File: src/rtl/instr_sequencer.sv
// Step counter and 16-bit instruction register for the 8-bit CPU core.
// The step counter freezes while a memory-using step waits on the bus.
module instr_sequencer #(
  parameter int unsigned DATA_WIDTH   = 8,
  parameter int unsigned STATE_WIDTH  = 3,
  parameter int unsigned OPCODE_WIDTH = 4,
  parameter int unsigned FUNC_WIDTH   = 4,
  parameter int unsigned COUNT_WIDTH  = 16
) (
  input  logic                    clk,
  input  logic                    rst_n,
  input  logic [DATA_WIDTH-1:0]   memRdata,
  input  logic                    memReady,
  input  logic                    memAccess,
  input  logic                    resetState,
  input  logic                    instrRegLowWriteEn,
  input  logic                    instrRegHighWriteEn,
  output logic [STATE_WIDTH-1:0]  state,
  output logic [OPCODE_WIDTH-1:0] opcode,
  output logic [FUNC_WIDTH-1:0]   func,
  output logic [3:0]              rd,
  output logic [3:0]              rs,
  output logic [DATA_WIDTH-1:0]   imm8,
  output logic                    stall,
  output logic                    seqFault,
  output logic [COUNT_WIDTH-1:0]  instrCount
);

  localparam int unsigned InstrWidth = 2 * DATA_WIDTH;
  localparam logic [STATE_WIDTH-1:0] StateMax = {STATE_WIDTH{1'b1}};

  logic [STATE_WIDTH-1:0] stateQ, stateD;
  logic [InstrWidth-1:0]  instrQ, instrD;
  logic [COUNT_WIDTH-1:0] countQ, countD;
  logic                   faultQ, faultD;
  logic                   memStep;
  logic                   advance;

  always_comb begin
    memStep = instrRegLowWriteEn | instrRegHighWriteEn | memAccess;
    stall   = memStep & ~memReady;
    advance = ~stall;

    stateD = stateQ;
    instrD = instrQ;
    countD = countQ;
    faultD = faultQ;

    if (advance) begin
      if (resetState) begin
        stateD = '0;
        countD = countQ + 1'b1;
      end else if (stateQ == StateMax) begin
        // Running off the end of the step space means the decoder never retired.
        stateD = '0;
        faultD = 1'b1;
      end else begin
        stateD = stateQ + 1'b1;
      end
    end

    if (instrRegLowWriteEn && memReady) begin
      instrD[DATA_WIDTH-1:0] = memRdata;
    end
    if (instrRegHighWriteEn && memReady) begin
      instrD[InstrWidth-1:DATA_WIDTH] = memRdata;
    end
  end

  always_ff @(posedge clk or negedge rst_n) begin
    if (!rst_n) begin
      stateQ <= '0;
      instrQ <= '0;
      countQ <= '0;
      faultQ <= 1'b0;
    end else begin
      stateQ <= stateD;
      instrQ <= instrD;
      countQ <= countD;
      faultQ <= faultD;
    end
  end

  assign state      = stateQ;
  assign seqFault   = faultQ;
  assign instrCount = countQ;
  assign opcode     = instrQ[InstrWidth-1 -: OPCODE_WIDTH];
  assign rd         = instrQ[InstrWidth-OPCODE_WIDTH-1 -: 4];
  assign rs         = instrQ[FUNC_WIDTH +: 4];
  assign func       = instrQ[FUNC_WIDTH-1:0];
  assign imm8       = instrQ[DATA_WIDTH-1:0];

endmodule

File: config.mk
export PLATFORM = ihp-sg13g2
export DESIGN_NAME = instr_sequencer
export DESIGN_NICKNAME = d
export VERILOG_FILES = /design/src/rtl/instr_sequencer.sv
export SDC_FILE = /design/constraint.sdc
export NUM_CORES = 1
export LEC_CHECK = 0
export BUFFER_PORTS_ARGS = -buffer_cell sg13g2_buf_2
export CAP_MARGIN = 15
export CORE_AREA = 18 18 112 115
export DETAILED_ROUTE_END_ITERATION = 8
export DIE_AREA = 0 0 130 133
export SKIP_CTS_REPAIR_TIMING = 1
export SYNTH_ARGS = -nofsm -noshare
export SYNTH_HDL_FRONTEND = slang
export SYNTH_SLANG_ARGS = --single-unit
File: constraint.sdc
create_clock -name clk -period 1.45 [get_ports clk]
set_clock_uncertainty 0.2 [all_clocks]
set_input_delay 0 -clock clk [delete_from_list [all_inputs] [get_ports clk]]
set_output_delay 0 -clock clk [all_outputs]
set_load 0.05 [all_outputs]
== Word level (Yosys, flattened, before mapping) ==
Cells that the tools add are included.
Storage, ports and cells
  bits in registers: 36
  bits of input ports: 15
  logic and storage cells: 20
Operators by class
  add/sub/neg operators: 2
  equality and inequality tests: 1
  muxes and demuxes: 2
  bitwise gates (word level): 6
  reductions and logical operators: 4
Operators with widths (number)
  adder 16 x 1 -> 16 bit, second input constant: 1
  2-to-1 mux 3 bit: 2
  adder 3 x 1 -> 3 bit, second input constant: 1
  == test 3 bit, second input constant: 1
  NOT 1 bit: 3
  AND reduction 3 bit: 1
  logical AND 1 bit: 2
  OR 1 bit: 2
  AND reduction 2 bit: 1
  AND 1 bit: 1

== Logic depth before layout (Yosys ltp) ==
Gate-level depths: netlist (run 1).
  depth after elaboration: 5
  depth in mapped cells: 5
  gate-level depth less buffers: 4

== Least setup slack after synthesis (run 1) ==
Ideal clock, no wire load.
  path type: reg2reg
  from: register countQ[0] (netlist: instrCount[0])
  to: register countQ[11] (netlist: instrCount[11])
  arrival: 1.069 ns
  slack: 0.051 ns
  stages on the path, launching flop included: 6
  clock period less this slack: 1.399 ns
  cell sequence: dfrbpq_1 -> nand4_1 -> or2_1 -> buf_4 -> nor4_1 -> xor2_1
Between the ends
  cells in the longest elaborated chain, start to end: 1
RTL lines
  start, declared: RTL line 34  | logic [COUNT_WIDTH-1:0] countQ, countD;
  start signal, assigned: RTL line 79  | countQ <= countD;
  adder 16 x 1 -> 16 bit: RTL line 52  | countD = countQ + 1'b1;
Every way passes these cells.
A chain may end at the register's enable or synchronous reset.

== Worst setup path after layout (run 1) ==
  from: input port instrRegLowWriteEn
  to: register countQ[3] (netlist: instrCount[3])
Between the ends
  cells in the longest elaborated chain, start to end: 5
RTL lines
  start, declared: RTL line 16  | input logic instrRegLowWriteEn,
  OR 1 bit (2 in series): RTL line 40  | memStep = instrRegLowWriteEn | instrRegHighWriteEn | memAccess;
  AND 1 bit: RTL line 41  | stall = memStep & ~memReady;
  NOT 1 bit (no line)
  AND reduction 2 bit (no line)
Every way passes these cells.

==> results of run 1 <==
==> sequential cells by signal, indices dropped and copies added, names as in the netlist <==
name        cells
instrCount     16
state           3
instrQ         16
seqFault        1
==> area by class of cell <==
| type | count | area [um2] | area share, % |
|---|---|---|---|
| clock inverter | 4 | 21.8 | 0.583 |
| timing repair buffer | 85 | 851 | 22.8 |
| multi-input combinational | 76 | 933 | 25.0 |
| sequential | 36 | 1760 | 47.2 |
| inverter | 7 | 38.1 | 1.02 |
| clock buffer | 9 | 131 | 3.50 |
==> metal layers <==
| metal | vias up | global-route usage (%) |
|---|---|---|
| Metal5 | - | 0 |
| Metal3 | 4 | 8.35 |
| Metal2 | 481 | 9.49 |
| Metal1 | 633 | - |
| Metal4 | 0 | 0 |
==> how the worst min path moves through the flow <==
stage,slack [ns],start,cells past startpoint,endpoint
finish,0.08,instrCount[15]$_DFFE_PN0P_,1,instrCount[15]$_DFFE_PN0P_
global route,0.11,seqFault$_DFFE_PN0P_,2,seqFault$_DFFE_PN0P_
CTS,-0.24,memRdata[7],2,instrQ[7]$_DFFE_PN0P_
detailed placement,0.002,memRdata[0],2,instrQ[0]$_DFFE_PN0P_
global placement,-0.0004,memRdata[6],2,instrQ[14]$_DFFE_PN0P_
floorplan,-0.10,rst_n,0,instrCount[0]$_DFFE_PN0P_
==> cells by family after synthesis <==
family          share of synthesized area (%)
compound gates                           1.61
xor+xnor                                 8.25
buf+inv                                  4.25
flops                                    62.6
mux                                      10.3
simple gates                             13.0
==> synth_stat cells <==
master	count	area [um2]
buf_4	1	14.5
inv_1	7	38.1
nand3b_1	2	25.4
nand2_1	9	65.3
buf_1	8	58.1
nand2b_1	1	9.07
or4_1	1	14.5
o21ai_1	5	45.4
nand3_1	3	27.2
nor4_1	3	32.7
dfrbpq_1	36	1760
nand4_1	3	32.7
or2_1	2	18.1
xor2_1	8	116
mux2_1	16	290
nor3_1	8	72.6
xnor2_1	8	116
nor2_1	5	36.3
buf_2	1	9.07
nor3_2	1	16.3
and4_1	1	14.5
==> power by group through the flow <==
stage | combinational, mW | clock, mW | sequential (mW)
floorplan | 0.229 | 0 | 2.03
global placement | 0.798 | 0 | 1.72
detailed placement | 0.808 | 0 | 1.72
CTS | 0.806 | 0.483 | 1.71
global route | 0.867 | 0.519 | 1.73
finish | 0.821 | 0.460 | 1.70
==> per-stage QoR <==
step	instance area, um2	hold slack (ns)	power, mW
after floorplan	2820	-0.103	2.26
after global placement	3360	-0.000377	2.51
after detailed placement	3360	0.00154	2.53
after CTS	3510	-0.242	2.99
after global routing	3740	0.107	3.11
final	3740	0.0784	2.98
==> worst max-delay path: stages <==
cell and delay [ns]:
dlygate4sd3_1 0.36, buf_2 0.09, nor3_2 0.11, o21ai_1 0.11, buf_1 0.16, buf_1 0.14, nor3_1 0.14, xor2_1 0.12
==> flow_summary.ini, run 1 <==
[placed_design]
gp_congestion = 0.534
place_hpwl_um = 4220
pre_cts_ws_ns = 0.258
placed_cells = 190
portBuffers = 59

[pwr]
p_int_mw = 2.09
combPwrFrac_pct = 27.5
power_switching_mw = 0.895
p_sw_share_pct = 30.0
powerDensity_nw_per_um2 = 798
clkPwrFrac_pct = 15.4
pwr-share-seq_pct = 57.1
ir_worst_vdd_mv = 4.88
cellLeakagePower_nw = 343

[worst_setup_path]
start_kind = input pin
r2r_slack_ns = 0.27
crit-reg2reg-capture = instrCount[11]$_DFFE_PN0P_
crit_end = instrCount[3]$_DFFE_PN0P_
end_kind = flop
cp_max_fo = 8
startpoint = instrRegLowWriteEn
criticalPathCategory = in -> reg
r2r-start = instrCount[1]$_DFFE_PN0P_
cp_data_required_time_ns = 1.35
worstRegToRegCells = 4
cp.arrival_ns = 1.22

[floorplanning]
start_util_pct = 31.8
std_cell_rows = 25
dieArea_um2 = 17300
coreArea_um2 = 8850
die_w_um = 130
ios = 60
nWellTaps = 0
fp.dieH_um = 133

[sta]
finalCriticalPeriod_ns = 1.32
setup_viol = 0
worst_pin_slew_ns = 0.348
drv_fanout = 0
hold_violations = 0
setup_tns_ns = 0
drv_slew = 0
setup_ws_ns = 0.133
rsz0062_at_grt = false
period_share_pct = 90.9
max_freq_ghz = 0.759
relSlewSlack_pct = 86.1

[clocking]
htreeDepth = 3
cts-root-buf = buf_4
cts_sinks = 36
clk_pin_slew_worst_paths_ns = 0.04
cts_tree = built
ctsLongestPathBuffers = 2
cts_buffers = 9
insertion_delay_ns = 0.22

[layout]
final_common_cell = buf_2
nNetsFinal = 230
fillCellCount = 535
mostFrequentLayoutCells = buf_2, dfrbpq_1, mux2_1, dlygate4sd3_1, buf_1
synthToLayoutAreaGrowth_pct = 32.7
drive_gt1_share_pct = 31.8
utilization_pct = 42.3
insertedDiodeCount = 0
final_cells = 217

[min_path]
hold_class = reg -> reg

[synth]
yosysUniqueCellTypes = 21
synth_fp_nets = 144
syn_inst = 129
yosysWarnings = 1
seq_area_frac_synth_pct = 62.6
netlist_area_um2 = 2820
avgSynthCellArea_um2 = 21.8
ys_ff_latch = 36

[global_route]
grt_pass1_vias = 1184
antenna_found_initial = 0
grt-ovfl-total = 0
grt_start_max_net_pins = 9
grt_pass1_wl_um = 8100
track_usage_pct = 4.43

[routing]
dr_total_vias = 1118
first_pass_iters = 3
wl_metal2_um = 2820
metal3_length_um = 2760
wl_per_cell_um = 25.8
ant_nets = 0
routed_wl_um = 5600
drt_iter0_drc = 47
top_layer = Metal4
wl_metal4_um = 21
vias_per_cell = 5.15
drc_errors = 0

[outcome]
status = finished, final reports clean

[run]
cap_violations = 0
Note: power is estimated with default switching activity, not from simulation.
==> inputs of run 2 (changes only) <==
Settings changed: PLACE_DENSITY set to 0.55.
==> run 2 against run 1 <==
Compared with the run above:
- sequential share of layout area is 0.79 points higher
- count of clock-buffer cells in the layout stayed put
- combinational power barely moved
- sequential cell count did not move
- design area is 1.7% lower
- total power grew 0.31%
- critical path type unchanged
==> flow_summary.ini, run 2 (synthesized netlist as in run 1, its figures left out) <==
[outcome]
status = finished, final reports clean

[worst_setup_path]
start_kind = input pin
cp_common_cell = dlygate4sd3_1
worstRegToRegCells = 4
cp_max_fo = 7
r2r-start = instrCount[1]$_DFFE_PN0P_
cp.arrival_ns = 1.17
criticalPathCategory = in -> reg
cp_data_required_time_ns = 1.35
crit_chain = dlygate4sd3_1, buf_2, nor2_1, dlygate4sd3_1, nand2_1, o21ai_1
max_stage_delay_ns = 0.44
r2r_slack_ns = 0.23
cp_slowest_cell = dlygate4sd3_1
crit-reg2reg-capture = instrCount[15]$_DFFE_PN0P_
end_kind = flop

[layout]
nNetsFinal = 224
multi_input_area_um2 = 933
seq_area_um2 = 1760
drive_gt1_share_pct = 32.7
fillCellCount = 554
mostFrequentLayoutCells = buf_2, dfrbpq_1, mux2_1, dlygate4sd3_1, inv_1
insertedDiodeCount = 0
final_cells = 211
final_common_cell = buf_2
synthToLayoutAreaGrowth_pct = 30.5

[global_route]
grt-ovfl-total = 0
antenna_found_initial = 0
track_usage_pct = 4.72
grt_start_max_net_pins = 9
grt_pass1_vias = 1210
grt_pass1_wl_um = 8450

[sta]
rsz0062_at_grt = false
setup_tns_ns = 0
finalCriticalPeriod_ns = 1.27
max_freq_ghz = 0.784
drv_slew = 0
worst_pin_slew_ns = 0.360
relSlewSlack_pct = 85.6
hold_violations = 0
drv_fanout = 0
setup_viol = 0
period_share_pct = 87.9
hold_ws_ns = 0.0168

[clocking]
htreeDepth = 3
clk_pin_slew_worst_paths_ns = 0.04
cts_buffers = 9
cts_sinks = 36
cts_tree = built
insertion_delay_ns = 0.23
cts-root-buf = buf_4
ctsLongestPathBuffers = 2

[routing]
first_pass_iters = 4
drc_errors = 0
wl_per_cell_um = 27.3
ant_nets = 0
vias_per_cell = 5.49
dr_total_vias = 1158
drt_iter0_drc = 67
routed_wl_um = 5760

[min_path]
holdPathStages = 5
holdPathEnd = state[2]$_DFFE_PN0N_
worstHoldStart = memAccess
hold_class = in -> reg

[floorplanning]
std_cell_rows = 25
fp.dieH_um = 133
dieArea_um2 = 17300
ios = 60
nWellTaps = 0
start_util_pct = 31.8
die_w_um = 130
coreArea_um2 = 8850

[placed_design]
place_hpwl_um = 4380
portBuffers = 59
placed_cells = 186
gp_congestion = 0.553

[run]
cap_violations = 0

[pwr]
cellLeakagePower_nw = 342
powerDensity_nw_per_um2 = 814
ir_worst_vdd_mv = 5.80
[run 2: worst max-delay path by stage]
stage	startpoint	end	slack (ns)	depth (start not counted)
after floorplan	instrCount[0]$_DFFE_PN0P_	instrCount[11]$_DFFE_PN0P_	0.05	5
final	memReady	state[0]$_DFFE_PN0N_	0.18	6
after detailed placement	instrCount[1]$_DFFE_PN0P_	instrCount[11]$_DFFE_PN0P_	0.23	4
after CTS	instrCount[1]$_DFFE_PN0P_	instrCount[15]$_DFFE_PN0P_	0.23	4
after global routing	instrCount[0]$_DFFE_PN0P_	instrCount[15]$_DFFE_PN0P_	0.08	4
after global placement	instrCount[1]$_DFFE_PN0P_	instrCount[15]$_DFFE_PN0P_	0.28	4
[run 2: layout make-up]
class / instances / share of cell area (%)
timing repair buffer: 79 / 21.5
inverter: 7 / 1.04
clock inverter: 4 / 0.592
sequential: 36 / 48.0
multi-input combinational: 76 / 25.4
clock buffer: 9 / 3.55
[run 2: per-layer routing]
metal	part of all wire (%)	track usage (%)	vias up	routed length [um]
Metal1	-	-	626	-
Metal2	48	11.0	527	2790
Metal3	51	8.11	5	2940
Metal4	0.54	0.139	0	31
Metal5	0	0	-	0
[run 2: power breakdown]
group	switching [mW]	internal, mW
logic	0.563	0.260
clock network	0.233	0.235
registers	0.113	1.59
total	0.909	2.08
[run 2: critical path: cells and delay by family]
family | cells | cell delay [ns]
simple gates | 2 | 0.24
compound gates | 1 | 0.04
buf+inv | 3 | 0.89
[run 2: per-stage QoR]
step | worst slack, ns | power, mW | utilization, % | area, um2
3_3_place_gp | 0.276 | 2.51 | 37.6 | 3330
3_5_place_dp | 0.225 | 2.53 | 37.6 | 3330
2_1_floorplan | 0.0514 | 2.26 | - | 2820
5_1_grt | 0.0804 | 3.12 | 41.6 | 3680
6_report | 0.175 | 2.99 | 41.6 | 3680
4_1_cts | 0.225 | 3.01 | 39.3 | 3480
==> inputs of run 3 (changes only) <==
Settings changed: CORE_AREA 18 18 112 115 to 20 20 114 117, DIE_AREA 0 0 130 133 to 0 0 134 137.
==> run 3 against run 2 <==
Compared with the run above:
- the run now ends with negative hold slack unresolved
- routed wire length decreased by 1.5%
- highest routed layer unchanged
- via count stayed put
- non-clock buffer count did not move
- critical endpoint is now instrCount[1]$_DFFE_PN0P_
==> flow_summary.ini, run 3 (synthesized netlist as in run 1, its figures left out) <==
[sta]
period_share_pct = 92.7
worst_pin_slew_ns = 0.381
drv_slew = 0
rsz0062_at_grt = false
relSlewSlack_pct = 84.8
drv_fanout = 0
setup_tns_ns = 0
max_freq_ghz = 0.744
finalCriticalPeriod_ns = 1.34
setup_viol = 0
hold_violations = 1
hold_ws_ns = -0.0153

[min_path]
hold_class = in -> reg

[pwr]
cellLeakagePower_nw = 324
powerDensity_nw_per_um2 = 812
p_total_mw = 2.99
ir_worst_vdd_mv = 5.38

[routing]
ant_nets = 0
wl_per_cell_um = 26.9
dr_total_vias = 1158
drc_errors = 0
wl_metal4_um = 21
first_pass_iters = 4
routed_wl_um = 5680
vias_per_cell = 5.49
wl_metal2_um = 2860
drt_iter0_drc = 51
metal3_length_um = 2790

[floorplanning]
coreArea_um2 = 8490
ios = 60
std_cell_rows = 24
nWellTaps = 0
dieArea_um2 = 18400
die_w_um = 134
start_util_pct = 33.2
fp.dieH_um = 137

[layout]
final_cells = 211
drive_gt1_share_pct = 34.1
synthToLayoutAreaGrowth_pct = 30.7
final_common_cell = buf_2
fillCellCount = 511
insertedDiodeCount = 0
seq_area_um2 = 1760
nNetsFinal = 224
multi_input_area_um2 = 933
utilization_pct = 43.4
mostFrequentLayoutCells = buf_2, dfrbpq_1, mux2_1, dlygate4sd3_1, inv_1

[clocking]
insertion_delay_ns = 0.22
htreeDepth = 3
cts_buffers = 9
clk_pin_slew_worst_paths_ns = 0.04
cts_tree = built
cts_sinks = 36
cts-root-buf = buf_4
ctsLongestPathBuffers = 2

[global_route]
grt_pass1_vias = 1182
grt_pass1_wl_um = 8350
grt_start_max_net_pins = 9
grt-ovfl-total = 0
antenna_found_initial = 0
track_usage_pct = 4.32

[worst_setup_path]
worst-path-buf-inv = 3
crit-reg2reg-capture = instrCount[11]$_DFFE_PN0P_
end_kind = flop
crit_end = instrCount[1]$_DFFE_PN0P_
criticalPathCategory = in -> reg
startpoint = memReady
max_stage_delay_ns = 0.38
cp_slowest_cell = dlygate4sd3_1
r2r-start = instrCount[1]$_DFFE_PN0P_
r2r_slack_ns = 0.20
cp_common_cell = dlygate4sd3_1
worstSetupPathDepth = 6
cp_data_required_time_ns = 1.35
path_delay_family = buffers and inverters
cp.arrival_ns = 1.24
crit_chain = dlygate4sd3_1, buf_2, nor2_1, nand3b_1, dlygate4sd3_1, xnor2_1
start_kind = input pin
worstRegToRegCells = 4
cp_max_fo = 7

[placed_design]
portBuffers = 59
gp_congestion = 0.519
place_hpwl_um = 4460
placed_cells = 186

[outcome]
failed_checks = negative hold slack
status = finished, violations left

[run]
cap_violations = 0
-- run 3: how the worst min path moves through the flow --
stage	startpoint	to	slack (ns)	cells past startpoint
after global placement	memRdata[3]	instrQ[3]$_DFFE_PN0P_	0.003	2
after floorplan	rst_n	instrCount[0]$_DFFE_PN0P_	-0.10	0
final	memAccess	state[0]$_DFFE_PN0N_	-0.02	5
after global routing	memAccess	state[0]$_DFFE_PN0N_	0.005	5
after detailed placement	memRdata[6]	instrQ[6]$_DFFE_PN0P_	0.007	2
after CTS	memRdata[7]	instrQ[7]$_DFFE_PN0P_	-0.23	2
-- run 3: stage by stage --
| stage | cell area (um2) | setup WS (ns) | hold WS (ns) |
|---|---|---|---|
| finish | 3680 | 0.105 | -0.0153 |
| detailed placement | 3330 | 0.228 | 0.00662 |
| global placement | 3330 | 0.278 | 0.00254 |
| floorplan | 2820 | 0.0514 | -0.103 |
| CTS | 3490 | 0.199 | -0.232 |
| global route | 3680 | 0.0584 | 0.00511 |
-- run 3: area by class of cell --
class                      instances  area share, %
timing repair buffer              79           21.6
multi-input combinational         76           25.3
clock buffer                       9           3.55
sequential                        36           47.9
inverter                           7           1.03
clock inverter                     4          0.591
-- run 3: worst register-to-register path, stage delays in order (launching register included) --
cell and delay (ns):
dfrbpq_1 0.23, nand4_1 0.18, or2_1 0.22, nor4_1 0.17
xor2_1 0.13
-- run 3: per-layer routing --
metal	share of wire, %	vias up	GRT usage, %
Metal2	50	535	10.4
Metal4	0.37	0	0
Metal1	-	619	-
Metal3	49	4	7.24
Metal5	0	-	0
-- run 3: power by group --
| group | total [mW] | switching [mW] | internal [mW] |
|---|---|---|---|
| Combinational | 0.828 | 0.564 | 0.264 |
| Clock | 0.457 | 0.222 | 0.235 |
| Sequential | 1.70 | 0.115 | 1.59 |
